==> src/rtl/var_shift_reg.sv <==
// var_shift_reg: WIDTH-bit register that loads a parallel input or shifts its own value by a run-time distance.
// Latency: one clock from in/clr/shift to q; q comes straight from a flop.
// Backpressure: none; every input is sampled on every edge and there is no handshake.
//
// Ports:
//   clk   - rising-edge clock
//   clr   - synchronous active-high clear; has priority over all other inputs
//   dir   - 0 = shift toward MSB, 1 = shift toward LSB
//   en    - 1 = shift the held value, 0 = load in
//   in    - parallel load data (ignored while en=1)
//   shift - signed shift distance per enabled cycle (negative or zero holds q)
//   q     - registered state
//
// Build option: define VAR_SHIFT_ROTATE_EN to turn enabled shifts into rotates.
// The distance is then taken mod WIDTH. Negative distances still hold q.

module var_shift_reg #(
    parameter int WIDTH   = 32,
    parameter int SHIFT_W = 32
) (
    input  logic               clk,
    input  logic               clr,
    input  logic               dir,
    input  logic               en,
    input  logic [WIDTH-1:0]   in,
    input  logic [SHIFT_W-1:0] shift,
    output logic [WIDTH-1:0]   q
);

    localparam int LOG_W = $clog2(WIDTH);

    // The range check needs at least one bit between the barrel-stage
    // bits and the sign bit.
    if (WIDTH < 2 || WIDTH > 64 || (WIDTH & (WIDTH - 1)) != 0) begin : g_bad_width
        $error("var_shift_reg: WIDTH must be a power of two in 2..64");
    end
    if (SHIFT_W < LOG_W + 2) begin : g_bad_shift_w
        $error("var_shift_reg: SHIFT_W too narrow for WIDTH");
    end

    // Decode the shift distance.
    logic             shift_neg;
    logic [LOG_W-1:0] shift_amt;

    assign shift_neg = shift[SHIFT_W-1];
    assign shift_amt = shift[LOG_W-1:0];

`ifdef VAR_SHIFT_ROTATE_EN
    // A rotate wraps, so the bits above the barrel stages are meaningless.
    logic unused_shift_hi;
    assign unused_shift_hi = ^shift[SHIFT_W-2:LOG_W];
`else
    // Any set bit between the barrel stages and the sign bit means the
    // distance is at least WIDTH, so every bit is shifted out.
    logic shift_too_big;
    assign shift_too_big = |shift[SHIFT_W-2:LOG_W];
`endif

    // Barrel shifter with log2(WIDTH) stages.
    // Stage i moves the value by 2**i positions when bit i of the distance is set.
    logic [WIDTH-1:0] barrel;

    always_comb begin
        barrel = q;
        for (int i = 0; i < LOG_W; i++) begin
            if (shift_amt[i]) begin
`ifdef VAR_SHIFT_ROTATE_EN
                if (dir) begin
                    barrel = (barrel >> (2 ** i)) | (barrel << (WIDTH - 2 ** i));
                end else begin
                    barrel = (barrel << (2 ** i)) | (barrel >> (WIDTH - 2 ** i));
                end
`else
                if (dir) begin
                    barrel = barrel >> (2 ** i);
                end else begin
                    barrel = barrel << (2 ** i);
                end
`endif
            end
        end
    end

    // Select the value for an enabled cycle.
    // A zero distance needs no special case: the barrel passes q through.
    logic [WIDTH-1:0] shifted;

    always_comb begin
        shifted = barrel;
        if (shift_neg) begin
            shifted = q;
`ifndef VAR_SHIFT_ROTATE_EN
        end else if (shift_too_big) begin
            shifted = '0;
`endif
        end
    end

    // State register.
    always_ff @(posedge clk) begin
        if (clr) begin
            q <= '0;
        end else if (!en) begin
            q <= in;
        end else begin
            q <= shifted;
        end
    end

endmodule

==> config.mk <==
export PLATFORM = asap7
export DESIGN_NAME = var_shift_reg
export DESIGN_NICKNAME = d
export VERILOG_FILES = /design/src/rtl/var_shift_reg.sv
export SDC_FILE = /design/constraint.sdc
export NUM_CORES = 1
export LEC_CHECK = 0
export BUFFER_PORTS_ARGS = -buffer_cell BUFx2_ASAP7_75t_R
export CORE_MARGIN = 3
export CORE_UTILIZATION = 30
export CORNER = TC
export CTS_CLUSTER_DIAMETER = 5
export DETAILED_ROUTE_END_ITERATION = 8
export PLACE_DENSITY = 0.52
export SETUP_SLACK_MARGIN = 30.0
export SLEW_MARGIN = 20
export SYNTH_ARGS = -nofsm -noshare
export SYNTH_HDL_FRONTEND = slang
export SYNTH_SLANG_ARGS = --single-unit
==> constraint.sdc <==
# times in ps, capacitances in fF
create_clock -name clk -period 580 [get_ports clk]
set_input_delay 58 -clock clk [delete_from_list [all_inputs] [get_ports clk]]
set_output_delay 58 -clock clk [all_outputs]
set_load 2 [all_outputs]
==> impl_metrics.ini, run 1 <==
[min_path]
hp-start = in[10]
holdCritPathClass = primary input to flip-flop

[detailed_routing]
dr.pass1.iters = 4
drt_iter0_markers = 324
ant_nets = 0
m4_length_um = 476
via_per_inst = 9.19
wirelength_um = 3700
drc = 0
m2_length_um = 1280
wl_per_cell_um = 3.73
m3_length_um = 1760
vias = 9121

[clock_tree]
clk_latency_ps = 57
cts_setup_buffers = 0
htree_num_levels = 2
cts_tree = built
root_buffer = BUFx4
cts.sinks = 32
clk_path_buf_depth = 2
cts.clk_slew.worst_paths_ps = 22
hold_buffers = 0
cts_made_buffers = 5
ctsResizeCount = 0

[finish]
layout.area.seq_um2 = 9.33
top_register = q
drive_gt1_share_pct = 41.8
top_regs = q (32)
diodes = 0
largest_reg_flops = 32
multi_input_comb_area_um2 = 70.4
num-fill-cells = 1465
fin_util_pct = 32.6
final_nets = 933
syn2layout_area_growth_pct = 6.82

[yosys]
yosys_warnings = 1
ys_ff_latch = 32
synth-seq-area-share_pct = 10.4
syn_avg_cell_area_um2 = 0.108
syn-cell-area_um2 = 89.3
synth_top_cell_area_share_pct = 11.2
synth_area_leader_cell = OA211x2
synth_cell_types = 43
synthesis.nets = 894
async_flop_share_pct = 0
synth_area_leaders = OA211x2 (11%), DFFHQNx1 (10%), AO21x1 (9.5%), BUFx2 (5.1%), AND3x1 (4.7%)
postSynthCellCount = 826
synth_flop_cell = DFFHQNx1

[pwr]
leakage_nw = 77.1
total_power_w = 0.000282
peakVddDrop_v = 0.00115
p_per_area_nw_per_um2 = 2950

[grt]
grt_use_total_pct = 7.82
grt_start_max_net_pins = 87
gr-total-overflow = 0
grt_pass1_wl_um = 5140
grt_pass1_vias = 7650

[critical_path]
required_ps = 631
crit_fanout = 86
r2r-start = q[27]
arrival_ps = 508
start_kind = primary input
crit_start = dir
critPathCaptureType = flip-flop
critPathKind = primary input to flip-flop
r2r_setup_slack_ps = 211

[sta]
fin_tns_setup_ps = 0
slew_headroom_pct = 29.7
fin_crit_ps = 456
slew_viol_final = 0
final.setup_skew_ps = 3.91
hold_viol = 0
setup_viol = 0
setup_slack_ps = 124
worstMarginPinSlew_ps = 225
grt_setup_unrepaired = false
timing.final.crit_share_pct = 78.7
hold_ws_ps = 26.3
max_freq_mhz = 2190

[floorplanning]
rows = 63
die_width_um = 23.3
ios = 100
core_area_um2 = 293
die_area_um2 = 541
initial_core_util_pct = 30.5
die_height_um = 23.3

[outcome]
outcome = complete, no violations

[place]
portBuffers = 99
preCtsSetupSlack_ps = 95.0
hpwlAfterDp_um = 2830
gp_congestion = 0.641

[run]
max-cap-violations = 0
[cell usage after synthesis (all sizes together), types with 27 or more instances]
cell    instances
AO21           99
OA211          86
BUF            80
INV            57
AND2           48
AND3           48
NOR2           44
OR2            42
OR3            42
OA21           37
NAND2          33
DFFHQN         32
OAI21          27
[layer usage]
layer | track usage, % | vias to the layer above | part of all wire, %
M7 | 0.105 | - | 0.14
M6 | 0 | 2 | 0
M5 | 1.94 | 2 | 4.7
M4 | 2.99 | 99 | 13
M3 | 15.9 | 825 | 48
M2 | 16.9 | 5012 | 35
M1 | - | 3181 | -
[placed cells by master, fill, tap and decap left out, types with 3 or more instances in the layout]
cell,n
AND2x2,46
AND3x1,48
AND4x1,4
AO211x2,4
AO21x1,97
AO221x1,23
AO22x1,9
AO32x1,15
AO33x2,3
AOI211x1,24
AOI21x1,21
AOI22x1,5
BUFx2,99
BUFx3,11
BUFx4,5
DFFHQNx1,32
INVx1,55
NAND2x1,33
NAND3x1,6
NOR2x1,44
OA211x2,86
OA21x2,37
OA221x2,4
OA22x2,4
OA31x2,4
OA33x2,3
OAI21x1,27
OAI22x1,5
OR2x2,42
OR3x1,42
OR4x1,7
OR5x1,3
[cells by family after synthesis]
family	Yosys count	synth area share, %
compound gates	377	50.3
simple gates	280	28.5
buf+inv	137	10.7
flops	32	10.4
[worst max-delay path, cell delays in order]
cell	delay (ps)
BUFx3	39
BUFx10	51
OA211x2	74
AO21x1	38
OA211x2	42
AO21x1	32
AO32x1	40
AO21x1	24
OA211x2	32
[report_power, final]
group	switching, W	total, W	internal, W
Clock	0.0000260	0.0000512	0.0000252
Sequential	0.00000754	0.0000759	0.0000683
Combinational	0.0000864	0.000155	0.0000681
[metrics by stage]
stage	cell area [um2]	instances
global route	95.4	992
global placement	94.6	984
finish	95.4	992
CTS	95.4	992
floorplan	89.3	826
detailed placement	94.6	984
[cell type report]
cell class              instances  area share, %
repair buffers                112           9.01
clock inverters                 1         0.0764
multi-input cells             657           73.8
inverters                      57           2.66
clock buffers                   7          0.825
well taps                     126           3.85
flip-flops and latches         32           9.78
[worst paths after layout]
kind                            endpoint  cells after the start
worst min register to register     q[10]                      4
worst max register to register     q[22]                      8
worst max-delay path                q[8]                      9
worst min-delay path               q[10]                      3
Note: power is estimated with default switching activity, not from simulation.
==> run 2: changes to the inputs <==
==> constraint.sdc (replaced) <==
# times in ps, capacitances in fF
create_clock -name clk -period 438 [get_ports clk]
set_input_delay 43.8 -clock clk [delete_from_list [all_inputs] [get_ports clk]]
set_output_delay 43.8 -clock clk [all_outputs]
set_load 2 [all_outputs]
==> run 2 against run 1 <==
  * First-iteration DRC count grew 8.3%
  * Routed wire length grew 1.9%
  * Clock-buffer cell count is the same
  * Cell count grew 2.1%
  * Global-route usage grew 0.11 points
  * Design area grew 2.3%
  * Total power grew 33%
  * Non-clock buffer count grew 22
==> impl_metrics.ini, run 2 (synthesis gave the netlist of run 1 again) <==
[pwr]
peakVddDrop_v = 0.00151
p_per_area_nw_per_um2 = 3830
leakage_nw = 80.2

[outcome]
outcome = complete, no violations

[floorplanning]
ios = 100
die_height_um = 23.3
initial_core_util_pct = 30.5
die_width_um = 23.3
core_area_um2 = 293
die_area_um2 = 541
rows = 63

[place]
post_dp_cell_area_um2 = 96.9
gp_congestion = 0.699
dp.cells = 1006
hpwlAfterDp_um = 2960
portBuffers = 99

[clock_tree]
cts.clk_slew.worst_paths_ps = 22
root_buffer = BUFx4
cts.sinks = 32
htree_num_levels = 2
ctsResizeCount = 0
cts_setup_buffers = 0
hold_buffers = 0
cts_tree = built
cts_made_buffers = 5
clk_path_buf_depth = 2
clk_latency_ps = 57

[sta]
slew_viol_final = 0
hold_viol = 0
grt_setup_unrepaired = false
fin_crit_ps = 365
worstMarginPinSlew_ps = 146
fin_tns_setup_ps = 0
timing.final.crit_share_pct = 83.3
slew_headroom_pct = 54.4
final.setup_skew_ps = 3.84
setup_viol = 0
max_freq_mhz = 2740

[finish]
fin_cells = 1013
fin_util_pct = 33.3
largest_reg_flops = 32
top_register = q
syn2layout_area_growth_pct = 9.29
layout_common_cells = BUFx2 (99), AO21x1 (97), OA211x2 (86), INVx1 (55), AND3x1 (48)
final_common_cell = BUFx2
diodes = 0
final_nets = 955
drive_gt1_share_pct = 43.2
top_regs = q (32)
design_area_um2 = 97.6

[detailed_routing]
drc = 0
via_per_inst = 9.01
ant_nets = 0
vias = 9132
wl_per_cell_um = 3.72
drt_iter0_markers = 351
wirelength_um = 3770
dr.pass1.iters = 4

[min_path]
hp-start = in[10]
holdCritPathClass = primary input to flip-flop
hold_end = q[10]
hold_depth = 3

[grt]
grt_start_max_net_pins = 63
grt_use_total_pct = 7.93
grt_pass1_vias = 7764
gr-total-overflow = 0
grt_pass1_wl_um = 5170

[critical_path]
critPathCaptureType = flip-flop
arrival_ps = 409
critPathKind = flip-flop to flip-flop
start_kind = flip-flop
r2r_setup_slack_ps = 73
required_ps = 483
r2r_end = q[20]
r2r-start = q[9]
crit_fanout = 5
r2r_cells = 8

[run]
max-cap-violations = 0
run 2: cell count changes in the layout (fill, tap and decap cells not counted):
cell    before  now
BUFx3       11   30
INVx3        2    1
BUFx10       2    5
run 2: metrics by stage:
step | worst slack [ps] | hold slack, ps | power, W
3_3_place_gp | 52.0 | 77.0 | 0.000310
4_1_cts | 76.3 | 13.1 | 0.000369
3_5_place_dp | 53.9 | 75.8 | 0.000309
2_1_floorplan | 109 | 54.5 | 0.000267
5_1_grt | 68.4 | 13.5 | 0.000382
6_report | 73.3 | 12.9 | 0.000374
run 2: worst max-delay path by stage:
stage / startpoint / to / slack (ps) / cells past startpoint
after floorplan: shift[0] / q[22] / 109 / 10
after CTS: q[9] / q[30] / 76 / 8
after detailed placement: shift[0] / q[11] / 54 / 10
after global routing: q[9] / q[20] / 68 / 8
after global placement: dir / q[7] / 52 / 10
final: q[9] / q[20] / 73 / 8
run 2: power breakdown:
part | total [W] | internal (W) | switching [W]
combinational | 0.000210 | 0.0000942 | 0.000116
clock | 0.0000646 | 0.0000324 | 0.0000322
sequential | 0.0000997 | 0.0000906 | 0.00000913
run 2: worst max-delay path: stages (launching register included):
cell and delay (ps):
DFFHQNx1 79, INVx1 50, AO21x1 32, AOI211x1 20, AO21x1 43, OA211x2 44
AOI22x1 22, AO221x1 32, OA211x2 26
run 2: area by class of cell:
class	instances	area, um2
multi-input combinational	657	70.4
clock buffer	7	0.787
fill	1498	195
tap	126	3.67
inverter	57	2.54
sequential	32	9.33
timing repair buffer	134	10.9
run 2: routing by layer:
layer	track usage, %	wire, um	up-vias
M1	-	-	3224
M2	15.7	1210	4997
M3	16.1	1800	790
M4	3.98	525	117
M5	2.67	222	2
M6	0	1	2
M7	0	0	-
==> run 3: changes to the inputs <==
--- a/config.mk
+++ b/config.mk
@@ -5,6 +5,7 @@
 export SDC_FILE = /design/constraint.sdc
 export NUM_CORES = 1
 export LEC_CHECK = 0
+export ABC_AREA = 1
 export BUFFER_PORTS_ARGS = -buffer_cell BUFx2_ASAP7_75t_R
 export CORE_MARGIN = 3
 export CORE_UTILIZATION = 30
==> constraint.sdc (replaced) <==
# times in ps, capacitances in fF
create_clock -name clk -period 379 [get_ports clk]
set_input_delay 37.9 -clock clk [delete_from_list [all_inputs] [get_ports clk]]
set_output_delay 37.9 -clock clk [all_outputs]
set_load 2 [all_outputs]
==> run 3 against run 2 <==
  * Register-to-register slack got worse by 29 ps
  * Synthesized cell count shrank 2.4%
  * Largest power group unchanged
  * Sequential share of layout area fell by 0.14 points
  * Die area is 0.68% lower
  * Critical endpoint is now q[25]
  * Global-route usage down 1.6 points
  * Clock-buffer cell count did not move
==> impl_metrics.ini, run 3 <==
[floorplanning]
die_height_um = 23.2
ios = 100
die_width_um = 23.2
rows = 62
core_area_um2 = 287
initial_core_util_pct = 30.9
die_area_um2 = 537

[pwr]
leakage_nw = 81.7
peakVddDrop_v = 0.00150
total_power_w = 0.000419
p_per_area_nw_per_um2 = 4230

[yosys]
synth-seq-area-share_pct = 10.5
yosys_warnings = 1
synth_top_cell_area_share_pct = 27.3
synth_area_leader_cell = AOI21x1
syn_avg_cell_area_um2 = 0.110
synth_flop_cell = DFFHQNx1
async_flop_share_pct = 0
postSynthCellCount = 806
synth.most_common_cell = AOI21x1
synth_top_cells_by_count = AOI21x1 (207), NAND2x1 (117), NOR2x1 (106), OAI21x1 (99), INVx1 (54)
synth_area_leaders = AOI21x1 (27%), OAI21x1 (13%), NAND2x1 (12%), DFFHQNx1 (11%), NOR2x1 (10%)
ys_ff_latch = 32
syn-cell-area_um2 = 88.5
synth_cell_types = 31
synthesis.nets = 874

[critical_path]
r2r_setup_slack_ps = 45
crit_fanout = 4
crit_family = simple AND/OR/NAND/NOR gates
required_ps = 423
critPathCaptureType = flip-flop
arrival_ps = 379
path_cells = INVx1 -> NAND2x1 -> NAND2x1 -> NAND2x1 -> AOI21x1 -> NOR2x2 -> NAND2x1 -> AOI21x1 -> AOI21x1 -> OAI21x1 -> AOI21x1
start_kind = flip-flop
slowest_stage = DFFHQNx1
path_buf_inv = 1
slowest_delay_ps = 75
critPathKind = flip-flop to flip-flop

[finish]
multi_input_comb_area_um2 = 70.0
layout.area.seq_um2 = 9.33
drive_gt1_share_pct = 22.9
num-fill-cells = 1493
design_area_um2 = 99.1
final_common_cell = AOI21x1
diodes = 0
top_regs = q (32)
top_register = q
final_nets = 978
syn2layout_area_growth_pct = 11.9
layout_common_cells = AOI21x1 (207), BUFx2 (120), NAND2x1 (117), NOR2x1 (106), OAI21x1 (99)
largest_reg_flops = 32

[clock_tree]
clk_latency_ps = 59
cts.clk_slew.worst_paths_ps = 24
clk_path_buf_depth = 2
cts_tree = built
htree_num_levels = 2
cts_made_buffers = 5
cts.sinks = 32
root_buffer = BUFx4

[sta]
hold_viol = 0
final.setup_skew_ps = 3.55
hold_ws_ps = 1.80
max_freq_mhz = 2990
timing.final.crit_share_pct = 88.2
grt_setup_unrepaired = false
slew_viol_final = 0
fin_tns_setup_ps = 0
worstMarginPinSlew_ps = 172
setup_viol = 0
setup_slack_ps = 44.7
slew_headroom_pct = 46.2
fin_crit_ps = 334

[place]
hpwlAfterDp_um = 2360
preCtsSetupSlack_ps = 18.1
post_dp_cell_area_um2 = 96.3
gp_congestion = 0.610
portBuffers = 99

[detailed_routing]
dr.pass1.iters = 4
drt_iter0_markers = 62
wirelength_um = 2870
m3_length_um = 1230
ant_nets = 0
via_per_inst = 7.52
m4_length_um = 403
m2_length_um = 1130
drc = 0
vias = 7783
wl_per_cell_um = 2.77

[grt]
gr-total-overflow = 0
grt_pass1_wl_um = 4170
grt_use_total_pct = 6.29
grt_pass1_vias = 6874
grt_start_max_net_pins = 35

[min_path]
holdCritPathClass = primary input to flip-flop

[run]
max-cap-violations = 0

[outcome]
outcome = complete, no violations
[run 3: cell count changes in the layout (fill, tap and decap cells not counted), sizes merged, moves of 31 or more]
cell   delta
OR2      -40
NOR2     +69
OA211    -86
AOI22    +31
OR3      -40
AO21     -59
NAND2    +89
OAI21    +72
AND3     -48
AOI21   +186
[run 3: report_power, final]
group	switching (W)	leakage [nW]	internal [W]
logic	0.000137	72.8	0.0000675
clock network	0.0000437	1.70	0.0000621
registers	0.00000463	7.19	0.000104
total	0.000185	81.7	0.000234
[run 3: worst paths after layout]
path	from	endpoint	depth (start not counted)
max	q[19]	q[25]	11
min	in[2]	q[2]	3
max reg2reg	q[19]	q[25]	11
min reg2reg	q[1]	q[1]	3
[run 3: worst register-to-register path, stage by stage, from the launching register on]
cell and delay [ps]:
DFFHQNx1 75, INVx1 38, NAND2x1 20, NAND2x1 27
NAND2x1 23, AOI21x1 22, NOR2x2 17, NAND2x1 23
AOI21x1 19, AOI21x1 17, OAI21x1 22, AOI21x1 18
[run 3: logic make-up (layout without fill, tap and decap cells)]
group                  count (synthesis)  count (layout)  share of synthesized area, %
AOI/OAI and AO/OA                    391             391                          51.3
buffers and inverters                116             221                          10.4
DFF                                   32              32                          10.5
and+or+nand+nor                      267             267                          27.7
[run 3: final cells by class]
class,instances,area share (%)
timing repair buffer,154,12.3
inverter,59,2.78
clock inverter,1,0.0736
tap,124,3.65
clock buffer,7,1.16
multi-input combinational,658,70.6
sequential,32,9.42
[run 3: per-layer routing]
layer | global-route usage, % | up-vias | share of wire (%)
M7 | 0 | - | 0
M6 | 0 | 0 | 0
M5 | 1.70 | 0 | 3.8
M4 | 3.54 | 39 | 14
M3 | 11.3 | 455 | 43
M2 | 14.2 | 4332 | 39
M1 | - | 2957 | -
[run 3: timing repair]
item,in CTS,in global routing
hold endpoints to repair,20,1
resized for setup,0,0
setup buffers,0,0
hold buffers,20,1
[run 3: through the flow]
stage / utilization (%) / std cells
finish: 34.6 / 1035
global route: 34.6 / 1035
CTS: 34.5 / 1034
detailed placement: 33.6 / 1006
global placement: 33.6 / 1006
floorplan: - / 806
